File: src/rtl/serial_adder_ctrl.sv
// Bit-serial adder controller: one 1-bit full adder reused over WIDTH cycles, LSB first.
// Optional subtraction (a - b) with a 'sub' port is enabled by defining SERIAL_ADDER_SUB_EN.

module full_adder (
    input  logic a,
    input  logic b,
    input  logic ci,
    output logic s,
    output logic co
);

    assign s  = a ^ b ^ ci;
    assign co = (a & b) | (ci & (a ^ b));

endmodule

module serial_adder_ctrl #(
    parameter int WIDTH = 8
) (
    input  logic             clk,
    input  logic             reset,
    input  logic             start,
    input  logic [WIDTH-1:0] a,
    input  logic [WIDTH-1:0] b,
    input  logic             cin,
`ifdef SERIAL_ADDER_SUB_EN
    input  logic             sub,
`endif
    output logic             busy,
    output logic             done,
    output logic [WIDTH-1:0] sum,
    output logic             cout,
    output logic             ovf
);

    localparam int CW = (WIDTH > 1) ? $clog2(WIDTH) : 1;

    localparam logic [1:0] S_IDLE = 2'd0;
    localparam logic [1:0] S_ADD  = 2'd1;
    localparam logic [1:0] S_DONE = 2'd2;

    logic [1:0]       state;
    logic [CW-1:0]    counter;
    logic [WIDTH-1:0] a_sh;
    logic [WIDTH-1:0] b_sh;
    logic [WIDTH-1:0] sum_sh;
    logic             carry;
    logic             fa_s;
    logic             fa_cout;
    logic [WIDTH-1:0] sum_next;
    logic [WIDTH-1:0] b_load;
    logic             carry_load;
    logic             last_bit;

    full_adder u_fa (
        .a  (a_sh[0]),
        .b  (b_sh[0]),
        .ci (carry),
        .s  (fa_s),
        .co (fa_cout)
    );

    // Sum bits enter at the MSB and walk down, so after WIDTH shifts bit 0 lands at index 0.
    generate
        if (WIDTH == 1) begin : g_w1
            assign sum_next = fa_s;
        end else begin : g_wn
            assign sum_next = {fa_s, sum_sh[WIDTH-1:1]};
        end
    endgenerate

`ifdef SERIAL_ADDER_SUB_EN
    // a - b == a + ~b + 1; cin is not used when subtracting.
    assign b_load     = sub ? ~b : b;
    assign carry_load = sub ? 1'b1 : cin;
`else
    assign b_load     = b;
    assign carry_load = cin;
`endif

    assign last_bit = (counter == CW'(WIDTH - 1));
    assign busy     = (state == S_ADD);
    assign done     = (state == S_DONE);

    // NOTE: all state below uses non-blocking assignments so every register samples
    // pre-edge values; blocking here would make the shift chain collapse within one edge.
    always_ff @(posedge clk) begin
        if (reset) begin
            // NOTE: the operand/sum shift registers are reset too, so a reset mid-operation
            // leaves no stale datapath contents behind.
            state   <= S_IDLE;
            counter <= '0;
            carry   <= 1'b0;
            a_sh    <= '0;
            b_sh    <= '0;
            sum_sh  <= '0;
            sum     <= '0;
            cout    <= 1'b0;
            ovf     <= 1'b0;
        end else begin
            case (state)
                S_IDLE: begin
                    if (start) begin
                        a_sh    <= a;
                        b_sh    <= b_load;
                        carry   <= carry_load;
                        sum_sh  <= '0;
                        counter <= '0;
                        state   <= S_ADD;
                    end
                end
                S_ADD: begin
                    sum_sh  <= sum_next;
                    a_sh    <= a_sh >> 1;
                    b_sh    <= b_sh >> 1;
                    carry   <= fa_cout;
                    counter <= counter + 1'b1;
                    if (last_bit) begin
                        // 'carry' still holds the carry into the MSB on this edge.
                        sum   <= sum_next;
                        cout  <= fa_cout;
                        ovf   <= carry ^ fa_cout;
                        state <= S_DONE;
                    end
                end
                S_DONE: begin
                    counter <= '0;
                    state   <= S_IDLE;
                end
                default: begin
                    state <= S_IDLE;
                end
            endcase
        end
    end

endmodule

File: config.mk
export PLATFORM = ihp-sg13g2
export DESIGN_NAME = serial_adder_ctrl
export DESIGN_NICKNAME = d
export VERILOG_FILES = /design/src/rtl/serial_adder_ctrl.sv
export SDC_FILE = /design/constraint.sdc
export NUM_CORES = 1
export LEC_CHECK = 0
export ABC_AREA = 1
export BUFFER_PORTS_ARGS = -buffer_cell sg13g2_buf_2
export CELL_PAD_IN_SITES_DETAIL_PLACEMENT = 1
export CELL_PAD_IN_SITES_GLOBAL_PLACEMENT = 1
export CORE_AREA = 20 20 109 112
export DETAILED_ROUTE_END_ITERATION = 10
export DIE_AREA = 0 0 129 132
export GPL_TIMING_DRIVEN = 0
export PLACE_DENSITY = 0.92
export SLEW_MARGIN = 40
export SYNTH_ARGS = -nofsm -noshare
export SYNTH_HDL_FRONTEND = slang
export SYNTH_HIERARCHICAL = 1
export SYNTH_SLANG_ARGS = --single-unit
export TNS_END_PERCENT = 10
File: constraint.sdc
create_clock -name clk -period 2.16 [get_ports clk]
set_clock_uncertainty 0.15 [all_clocks]
set_input_delay 0 -clock clk [delete_from_list [all_inputs] [get_ports clk]]
set_output_delay 0 -clock clk [all_outputs]
set_load 0.01 [all_outputs]
; ---- After elaboration in Yosys (flattened, before gate mapping)
; Index checks and enable logic that the tools add are counted.
[totals]
ff_bits = 40
output_inout_bits = 12
wordCells = 41
[classes]
n_addsub = 1
eq_ne = 5
muxes = 13
bitwise_logic = 6
n_reduce_logical = 7
[op_table]
columns = operator, n
row1 = case mux 8 bit (2 select lines), 3
row2 = 2-to-1 mux 8 bit, 3
row3 = case mux 3 bit (3 select lines), 1
row4 = AND reduction 2 bit, 4
row5 = 2-to-1 mux 2 bit, 2
row6 = case mux 2 bit (2 select lines), 1
row7 = "adder 3 x 1 -> 3 bit, second input constant", 1
row8 = "== test 3 bit, second input constant", 1
row9 = 2-to-1 mux 3 bit, 1
row10 = nonzero test 3 bit, 1
row11 = XOR 1 bit, 3
row12 = AND 1 bit, 2
row13 = "== test 2 x 1 -> 1 bit, second input constant", 1
row14 = "== test 2 bit, second input constant", 1
row15 = logical NOT 2 bit, 1
row16 = "inequality test 2 x 1 -> 1 bit, second input constant", 1
row17 = "inequality test 2 bit, second input constant", 1
row18 = case mux 1 bit (2 select lines), 1
row19 = nonzero test 2 bit, 1
row20 = 2-to-1 mux 1 bit, 1
row21 = OR 1 bit, 1

; ---- Depth between registers and ports, before layout
; Gate-level depths: netlist of run 1.
[depth]
ltp_word = 4
depth_mapped = 8
mapped_depth_nobuf = 8

; ---- Modules after synthesis
; Netlist of run 1, hierarchy kept.
[modules_own_cells]
columns = mod, instances, cells_each, area_per_inst_um2, seq_area_each_um2
row1 = serial_adder_ctrl, 1, 236, 3477.9, 1910.6
row2 = full_adder, 1, 11, 88.9, 0.0

; ---- Worst setup path before layout of run 1
; No wires, ideal clock.
[synth_timing]
path_kind = register to register
startpoint = register counter[0]
endpoint = register sum[1]
setup_ns = 0.118
arrival_time_ns = 0.670
slack_ns = 1.222
stages_incl_launch_ff = 7
path_buffers = 1
cell_sequence = dfrbpq_1 nand3_1 nor2_2 buf_8 nand2b_1 nand2_1 nor2_1
[synth_via]
elab_chain_len = 2
[synth_rtl]
columns = item, line
row1 = "start, declared", 43  ; logic [CW-1:0] counter;
row2 = "start signal, assigned", 117  ; counter <= counter + 1'b1;
row3 = == test 3 bit, 81  ; assign last_bit = (counter == CW'(WIDTH - 1));
row4 = AND reduction 2 bit (no source line), -
row5 = "end signal, assigned", 120  ; sum <= sum_next;
row6 = "end, declared", 31  ; output logic [WIDTH-1:0] sum,
; Every way passes these cells.
; A chain may end at the register's enable or synchronous reset.

; ---- Worst setup path in the final report of run 1
[layout_timing]
startpoint = register state[0]
endpoint = register b_sh[7]
[layout_via]
elab_chain_len = 3
word_cells_on_any_way = 6
[layout_rtl]
columns = item, line
row1 = "start, declared", 42  ; logic [1:0] state;
row2 = "start signal, assigned", 91  ; state <= S_IDLE;
row3 = "start signal, assigned", 109  ; state <= S_ADD;
row4 = "start signal, assigned", 123  ; state <= S_DONE;
row5 = == test 2 x 1 -> 1 bit / logical NOT 2 bit (equally long branches), 101  ; case (state)
row6 = nonzero test 2 bit (no source line) / inequality test 2 bit (equally long branches), -
row7 = AND reduction 2 bit (no source line), -
row8 = "end signal, assigned", 105  ; b_sh <= b_load;
row9 = "end signal, assigned", 115  ; b_sh <= b_sh >> 1;
row10 = "end, declared", 45  ; logic [WIDTH-1:0] b_sh;
; Parallel ways exist; a longest one is shown, timed or not.

==> results.md, run 1 <==
* Status: complete, no violations
* Worst Path Required at between 2000 and 2500 ps
* Synthesized instance count at ~250
* Initial antenna violation count at 0
* Number of remaining DRC errors at 0
* Worst-Margin Slew at around 210 ps
* Nets at 377
* Max Slew Vio Count at 0
* Vias in the first global route at 1987
* R2R cell count at 7
* Worst r2r dst: b_sh[7]
* CTS tree: done
* DR vias at 1903
* Area of the multi-input gates at 1384 sq um
* Layout cell share with drive strength beyond 1 at 15.73%
* Std-Cell Rows at 23
* CP Capture Type: flop
* Max-fanout violation count at 0
* Hold EP: a_sh[7]
* Crit. Startpoint: state[0]
* Number of synthesized register bits at 39
* Most common cell after layout, fill and taps aside: nor2_1
* Antenna diodes at 0
* Core area at 7720 sq um
* Max Clk Rate at 639.2 MHz
* Root Driver: buf_4
* CTS H-tree depth at 3
* Pwr Total at 1.512 mW
* Hold Path Depth at 3
* Relative slew margins at 91.73%
* Yosys warns at 4
* Final hold slack at approximately 150 ps
* Max Cap Viol at 0
* Commonest non-fill, non-tap cells in the layout: nor2_1, nand2_1, dfrbpq_1, tiehi, buf_2
* CTS Buffer Depth at 2
* Final wirelength at 8.275 mm
* Worst skew pair latency at 230 ps
* Final min period at between 1500 and 2000 ps
* Min-delay src: reset
* Crit path launch type: flop
* Sequential share of the synthesized area at a little over half
* CP Data Arrival Time at 1530 ps
* Post-cts resize count at 0
* DR WL/cell at 23.24 um
* Fin Setup TNS at 0 ps
* Initial core utilization at between 40% and 50%
* Syn_area_per_cell at around 14 sq um
* Io pins at 32
* First-pass GRT wire length at 13.15 mm
* Synth unique cells at 19
* Max VDD drop at 0.002332 V
* Hold Vio Cnt, Final at 0
* FF-to-FF setup slack at 600 ps
* Kind of critical path: reg2reg
* Area Overhead vs Synth at 30.37%
* DR iter-0 viols at 103
* Die width at 129 um
* Port bufs at 31
* Setup violations, final at 0
* # fillers at 559
* Total GRT Usage at 7.108%
* Reg-to-Reg Start: state[0]
* CTS Buf Count at 9
* HP Class: in2reg
* Area of the die at 17030 sq um
* CP Max Fanout at 8
* Post-synthesis cell area at between 3000 and 4000 sq um
* RePlAce Congestion at ~0.48
* Fin crit share at 72.43%
* CTS clk-pin slew, worst paths at 40 ps
* Pwr Density at 325.2 nW/um^2
* Tapcells inserted at 0
* Clock sink count at 39
* Sequential Area at 1911 sq um
* Antenna-violating nets left at 0
* Largest net degree at the start of global routing at 9
* Via/cell ratio at 5.346
* RSZ-0062 raised after global routing: no
* TritonRoute pass-1 iters at 4
* Pleak at roughly 170 nW
* Die height at ~130 um
* Post-DP HPWL at ~5.6 mm
* GRT Residual Overflow at 0
synthesized netlist by cell type:
master / number / area, sq um
xnor2_1: 2 / 29.03
nand2_2: 3 / 32.66
nand2_1: 41 / 297.6
a22oi_1: 7 / 75.94
buf_8: 1 / 23.59
nor2_2: 1 / 10.89
inv_1: 21 / 114.3
nand3_1: 6 / 54.43
or2_1: 1 / 9.072
buf_2: 6 / 54.43
dfrbpq_1: 39 / 1911
nand2b_1: 8 / 72.58
tiehi: 1 / 7.258
a21oi_1: 6 / 54.43
nor2_1: 63 / 457.2
buf_4: 1 / 14.52
o21ai_1: 32 / 290.3
buf_1: 4 / 29.03
inv_2: 4 / 29.03
kinds of logic after synthesis:
kind of cell / after synthesis / synth area share (%)
AOI/OAI and AO/OA: 45 / 11.79
buffers and inverters: 37 / 7.427
and+or+nand+nor: 123 / 26.20
xor gates and xnor gates: 2 / 0.8139
other: 1 / 0.2035
DFF: 39 / 53.56
final cells by class:
cell class,instances,area share [%]
Multi-Input combinational cell,170,29.77
Clock buffer,9,2.809
Inverter,25,3.082
Tie cell,39,6.087
Timing Repair Buffer,61,14.44
Buffer,12,2.614
Sequential cell,39,41.08
Clock inverter,1,0.1171
power breakdown:
group          total (mW)  internal, mW  switching (mW)
registers            1.03          1.01          0.0158
logic               0.162        0.0675          0.0945
clock network       0.322         0.154           0.168
total                1.51          1.23           0.278
flip-flops by register name (all words and copies together) (netlist names):
name     flops
a_sh         8
b_sh         8
sum          8
sum_sh       7
counter      3
state        2
carry        1
cout         1
ovf          1
worst max-delay path by stage:
stage                          to  slack [ps]  cells after the start
after floorplan            sum[1]        1220                      6
after global placement    b_sh[1]        1070                      7
after detailed placement   sum[1]         890                      7
after CTS                 b_sh[7]         600                      7
after global routing      b_sh[7]         470                      7
final                     b_sh[7]         600                      7
per-stage QoR:
stage | std cells | utilization, % | cell area, sq um | worst slack, ps
finish | 356 | 60.24 | 4650 | 595.5
global route | 356 | 60.24 | 4650 | 469.2
CTS | 356 | 60.24 | 4650 | 604.6
detailed placement | 327 | 54.45 | 4204 | 889.7
global placement | 316 | 53.42 | 4124 | 1072
floorplan | 285 | - | 3843 | 1222
routing by layer:
| metal | vias to the layer above | routed length, um | track usage, % |
|---|---|---|---|
| Metal1 | 985 | - | - |
| Metal2 | 868 | 4816 | 19.91 |
| Metal3 | 50 | 3061 | 9.249 |
| Metal4 | 0 | 397 | 0.4031 |
| Metal5 | - | 0 | 0 |
timing repair:
action,in CTS,in global routing
hold buffers,19,0
setup buffers,0,0
endpoints found under the hold margin,27,0
critical path, stage by stage, from the launching register on:
cell	delay (ps)
dfrbpq_1	230
o21ai_1	110
buf_2	140
buf_2	110
buf_1	170
nand2_1	90
a21oi_1	70
dlygate4sd3_1	370
Power figures use the tool's default switching activity.
==> inputs of run 2 (changes only) <==
--- a/config.mk
+++ b/config.mk
@@ -9,11 +9,11 @@
 export BUFFER_PORTS_ARGS = -buffer_cell sg13g2_buf_2
 export CELL_PAD_IN_SITES_DETAIL_PLACEMENT = 1
 export CELL_PAD_IN_SITES_GLOBAL_PLACEMENT = 1
-export CORE_AREA = 20 20 109 112
+export CORE_AREA = 20 20 112 115
 export DETAILED_ROUTE_END_ITERATION = 10
-export DIE_AREA = 0 0 129 132
+export DIE_AREA = 0 0 132 135
 export GPL_TIMING_DRIVEN = 0
-export PLACE_DENSITY = 0.92
+export PLACE_DENSITY = 0.87
 export SLEW_MARGIN = 40
 export SYNTH_ARGS = -nofsm -noshare
 export SYNTH_HDL_FRONTEND = slang
==> constraint.sdc (replaced) <==
create_clock -name clk -period 1.64 [get_ports clk]
set_clock_uncertainty 0.15 [all_clocks]
set_input_delay 0 -clock clk [delete_from_list [all_inputs] [get_ports clk]]
set_output_delay 0 -clock clk [all_outputs]
set_load 0.01 [all_outputs]
==> results.md, run 2 (synthesis results as in run 1) <==
* Commonest non-fill, non-tap cells in the layout: nor2_1, nand2_1, dfrbpq_1, tiehi, buf_2
* CP Data Arrival Time at 1470 ps (-60 ps)
* Crit path launch type: flop
* Die width at 132 um (+2.3%)
* Total GRT Usage at 6.729% (-0.38 points)
* Clk pwr share at 21.4% (about the same)
* Antenna-violating nets left at 0 (unchanged)
* Worst Setup Slack, final at 131.4 ps (-464.1 ps)
* Die height at 135 um (+2.3%)
* Io pins at 32 (unchanged)
* # Post-CTS Setup Buffers at 0 (unchanged)
* Max Slew Vio Count at 0 (unchanged)
* Core area at 8317 sq um (+7.7%)
* RSZ-0062 raised after global routing: no
* CTS H-tree depth at 3 (unchanged)
* Non-filler instance count after layout at 357 (+0.28%)
* Number of remaining DRC errors at 0 (unchanged)
* Largest net degree at the start of global routing at 9 (unchanged)
* DR vias at 1792 (-5.8%)
* Max-fanout violation count at 0 (unchanged)
* Layout cell share with drive strength beyond 1 at 15.97% (+0.24 points)
* Comb pwr share at 10.8% (about the same)
* Switching Fraction at 18.35% (-0.053 points)
* Largest regs: a_sh (8), b_sh (8), sum (8)
* Fin Setup TNS at 0 ps (unchanged)
* Most common cell after layout, fill and taps aside: nor2_1
* Final min period at 1509 ps (-55.91 ps)
* Root Driver: buf_4
* Worst Path Required at 1600 ps (-520 ps)
* Setup violations, final at 0 (unchanged)
* Kind of critical path: reg2reg
* Placed cell areas at 4204 sq um (unchanged)
* Final wirelength at 8.142 mm (-1.6%)
* Util after Layout at 56.13% (-4.1 points)
* Max Cap Viol at 0 (unchanged)
* Post-DP HPWL at 5.547 mm (-0.41%)
* Clock sink count at 39 (unchanged)
* Max VDD drop at 0.007410 V (+220%)
* Worst-Margin Slew at 206.4 ps (-0.9439 ps)
* Pwr Density at 426.9 nW/um^2 (+31%)
* Placed instance count at 327 (unchanged)
* Status: complete, no violations
* RePlAce Congestion at 0.4840 (+0.12%)
* DR WL/cell at 22.81 um (-1.9%)
* DR iter-0 viols at 83 (-19%)
* Fin crit share at 91.99% (+20 points)
* Pre-CTS WS at 377.0 ps (-512.6 ps)
* Design area at 4668 sq um (+0.39%)
* Area of the die at 17820 sq um (+4.7%)
* Vias in the first global route at 1976 (-0.55%)
* CP Capture Type: flop
* NetSw at 365.7 uW (+31%)
* Pleak at 212.2 nW (+22%)
* Worst skew pair latency at 230 ps (about the same)
* CTS Buffer Depth at 2 (unchanged)
* Nets at 378 (+0.27%)
* Max Clk Rate at 662.9 MHz (+3.7%)
* Port bufs at 31 (unchanged)
* Int Power at 1.627 mW (+32%)
* CTS clk-pin slew, worst paths at 40 ps (about the same)
* First-pass GRT wire length at 12.99 mm (-1.3%)
* Initial antenna violation count at 0 (unchanged)
* Via/cell ratio at 5.020 (-6.1%)
* CTS tree: done
* Area Overhead vs Synth at 30.87%
* Antenna diodes at 0 (unchanged)
* Sequential power share at 67.8% (-0.2 points)
* CP Max Fanout at 8 (unchanged)
* TritonRoute pass-1 iters at 4 (unchanged)
* Relative slew margins at 91.77% (about the same)
* Initial core utilization at 42.89% (-3.3 points)
* Hold Vio Cnt, Final at 0 (unchanged)
* GRT Residual Overflow at 0 (unchanged)
* CTS Buf Count at 9 (unchanged)
* Tapcells inserted at 0 (unchanged)
* HP Class: in2reg
* Std-Cell Rows at 24 (+4.3%)
## run 2: cell count changes in the layout (fill, tap and decap cells not counted)
cell / delta
buf_2: +1
dlygate4sd3_1: +1
buf_1: -1
## run 2: area by class of cell
cell class	instances	area, sq um
fillers	608	3649
repair buffers	62	689.5
tie cells	39	283.0
clock inverters	1	5.443
clock buffers	9	130.6
flip-flops and latches	39	1911
inverters	25	143.3
plain buffers	12	121.6
multi-input cells	170	1384
## run 2: path summary, 6_finish.rpt
check | cells after the start | slack, ps | from | to
max | 7 | 130 | state[0] | a_sh[7]
min | 3 | 150 | reset | b_sh[7]
max reg2reg | 7 | 130 | state[0] | a_sh[7]
min reg2reg | 2 | 160 | sum[2] | sum[2]
## run 2: power groups by stage
stage	Sequential (mW)	Combinational (mW)	Clock (mW)
final	1.35	0.214	0.426
after detailed placement	1.37	0.174	0
after CTS	1.35	0.204	0.436
after global routing	1.35	0.240	0.467
after global placement	1.36	0.160	0
after floorplan	1.36	0.114	0
## run 2: metrics by stage
stage,power (mW),hold slack (ps)
floorplan,1.476,-97.28
global placement,1.525,21.61
detailed placement,1.541,21.29
CTS,1.991,135.7
global route,2.061,145.8
finish,1.993,154.8
## run 2: metal layers
layer   track usage, %  routed length, um  vias up
Metal1               -                  -      985
Metal2           19.40               4955      787
Metal3           9.035               3081       20
Metal4               0                106        0
Metal5               0                  0        -
## run 2: critical path, cell delays in order, from the launching register on
cell	delay (ps)
dfrbpq_1	220
o21ai_1	110
buf_2	140
buf_2	110
buf_2	140
nand2_1	80
a21oi_1	70
dlygate4sd3_1	370
## run 2: what timing repair did
action	in CTS	in global routing
resized for setup	0	1
hold endpoints to repair	27	0
endpoints found under the setup margin	0	1
hold buffers	20	0
==> inputs of run 3 (changes only) <==
--- a/config.mk
+++ b/config.mk
@@ -7,13 +7,11 @@
 export LEC_CHECK = 0
 export ABC_AREA = 1
 export BUFFER_PORTS_ARGS = -buffer_cell sg13g2_buf_2
-export CELL_PAD_IN_SITES_DETAIL_PLACEMENT = 1
-export CELL_PAD_IN_SITES_GLOBAL_PLACEMENT = 1
-export CORE_AREA = 20 20 112 115
+export CORE_AREA = 20 20 102 105
 export DETAILED_ROUTE_END_ITERATION = 10
-export DIE_AREA = 0 0 132 135
+export DIE_AREA = 0 0 122 125
 export GPL_TIMING_DRIVEN = 0
-export PLACE_DENSITY = 0.87
+export PLACE_DENSITY = 0.86
 export SLEW_MARGIN = 40
 export SYNTH_ARGS = -nofsm -noshare
 export SYNTH_HDL_FRONTEND = slang
==> results.md, run 3 (synthesis results as in run 1) <==
* Status: complete, no violations
* Worst Setup Slack, final at 177.5 ps (+46.09 ps)
* # Post-CTS Setup Buffers at 0 (unchanged)
* CTS Buf Count at 9 (unchanged)
* CP Max Fanout at 8 (unchanged)
* CTS clk-pin slew, worst paths at 40 ps (about the same)
* Largest net degree at the start of global routing at 9 (unchanged)
* Tapcells inserted at 0 (unchanged)
* Antenna diodes at 0 (unchanged)
* TritonRoute pass-1 iters at 4 (unchanged)
* GRT Residual Overflow at 0 (unchanged)
* Via/cell ratio at 5.140 (+2.4%)
* Max Clk Rate at 683.8 MHz (+3.2%)
* DR WL/cell at 19.90 um (-13%)
* Most common cell after layout, fill and taps aside: nor2_1
* Layout cell share with drive strength beyond 1 at 15.97% (unchanged)
* CTS tree: done
* Pleak at 140.6 nW (-34%)
* CTS Buffer Depth at 2 (unchanged)
* Commonest non-fill, non-tap cells in the layout: nor2_1, nand2_1, dfrbpq_1, tiehi, buf_2
* Worst Path Required at 1600 ps (about the same)
* Max VDD drop at 0.002635 V (-64%)
* CTS H-tree depth at 3 (unchanged)
* WL Metal3 at 2.722 mm (-12%)
* Die width at 122 um (-7.6%)
* Die height at 125 um (-7.4%)
* HP Class: in2reg
* DR iter-0 viols at 91 (+9.6%)
* # fillers at 305 (-50%)
* CP Data Arrival Time at 1420 ps (-50 ps)
* Io pins at 32 (unchanged)
* Max Cap Viol at 0 (unchanged)
* Initial antenna violation count at 0 (unchanged)
* Max Slew Vio Count at 0 (unchanged)
* Max-fanout violation count at 0 (unchanged)
* Relative slew margins at 92.03% (+0.26 points)
* Clock sink count at 39 (unchanged)
* Pre-CTS WS at 394.4 ps (+17.39 ps)
* Port bufs at 31 (unchanged)
* Wire length on Metal4 at 502 um (+370%)
* Fin crit share at 89.18% (-2.8 points)
* Final hold slack at 153.6 ps (-1.211 ps)
* Pwr Density at 421.8 nW/um^2 (-1.2%)
* Std-Cell Rows at 21 (-13%)
* Post-DP HPWL at 4.979 mm (-10%)
* Routed Metal2 length at 3.880 mm (-22%)
* Number of remaining DRC errors at 0 (unchanged)
* Vias in the first global route at 1827 (-7.5%)
* Initial core utilization at 55.07% (+12 points)
* CP Capture Type: flop
* Final wirelength at 7.106 mm (-13%)
* Nets at 378 (unchanged)
* Area Overhead vs Synth at 30.87% (unchanged)
* Antenna-violating nets left at 0 (unchanged)
* DR vias at 1835 (+2.4%)
* Root Driver: buf_4
* Largest regs: a_sh (8), b_sh (8), sum (8)
* Worst skew pair latency at 220 ps (about the same)
* Fin Setup TNS at 0 ps (unchanged)
* RSZ-0062 raised after global routing: no
* RePlAce Congestion at 0.4913 (+1.5%)
* Crit path launch type: flop
* Worst-Margin Slew at 199.8 ps (-6.619 ps)
* Total GRT Usage at 7.000% (+0.27 points)
* Final min period at 1463 ps (-46.09 ps)
* Setup violations, final at 0 (unchanged)
* First-pass GRT wire length at 11.51 mm (-11%)
* Core area at 6477 sq um (-22%)
* Kind of critical path: reg2reg
* Area of the die at 15250 sq um (-14%)
* Hold Vio Cnt, Final at 0 (unchanged)
run 3: cell counts in the layout (fill, tap and decap cells not counted):
No cell type changed its count.
run 3: where the power goes:
part / internal, mW / switching [mW] / total, mW
clock network: 0.203 / 0.209 / 0.411
logic: 0.0907 / 0.114 / 0.205
registers: 1.33 / 0.0187 / 1.35
total: 1.63 / 0.342 / 1.97
run 3: metal layers:
layer	global-route usage, %	part of all wire, %
Metal3	9.128	38
Metal4	0.4254	7.1
Metal2	19.57	55
Metal5	0	0
run 3: worst max-delay path, cell delays in order (launching register included):
cell,delay [ps]
dfrbpq_1,220
o21ai_1,100
buf_2,130
buf_2,110
buf_2,130
nand2_1,70
a21oi_1,70
dlygate4sd3_1,370
run 3: worst paths after layout:
path,cells after the start,slack (ps),startpoint,endpoint
setup / recovery,7,180,state[0],a_sh[7]
hold / removal,3,150,reset,b_sh[7]
setup reg to reg,7,180,state[0],a_sh[7]
hold reg to reg,2,160,sum[7],sum[7]
run 3: repair_timing:
action | in CTS | in global routing
hold buffers | 20 | 0
resized for setup | 0 | 1
endpoints found under the hold margin | 28 | 0
endpoints found under the setup margin | 0 | 1
run 3: cell type report:
| type | count | area, sq um | share of cell area [%] |
|---|---|---|---|
| tie | 39 | 283.0 | 6.063 |
| inverter | 25 | 143.3 | 3.070 |
| clock buffer | 9 | 130.6 | 2.798 |
| buffer | 12 | 121.6 | 2.604 |
| sequential | 39 | 1911 | 40.92 |
| timing repair buffer | 62 | 689.5 | 14.77 |
| multi-input combinational | 170 | 1384 | 29.65 |
| clock inverter | 1 | 5.443 | 0.1166 |
run 3: metrics by stage:
| stage | utilization (%) | std cells | power (mW) | instance area, sq um |
|---|---|---|---|---|
| after floorplan | - | 285 | 1.476 | 3843 |
| after global placement | 63.67 | 316 | 1.520 | 4124 |
| after detailed placement | 64.90 | 327 | 1.535 | 4204 |
| after CTS | 72.04 | 357 | 1.976 | 4667 |
| after global routing | 72.07 | 357 | 2.048 | 4668 |
| final | 72.07 | 357 | 1.969 | 4668 |
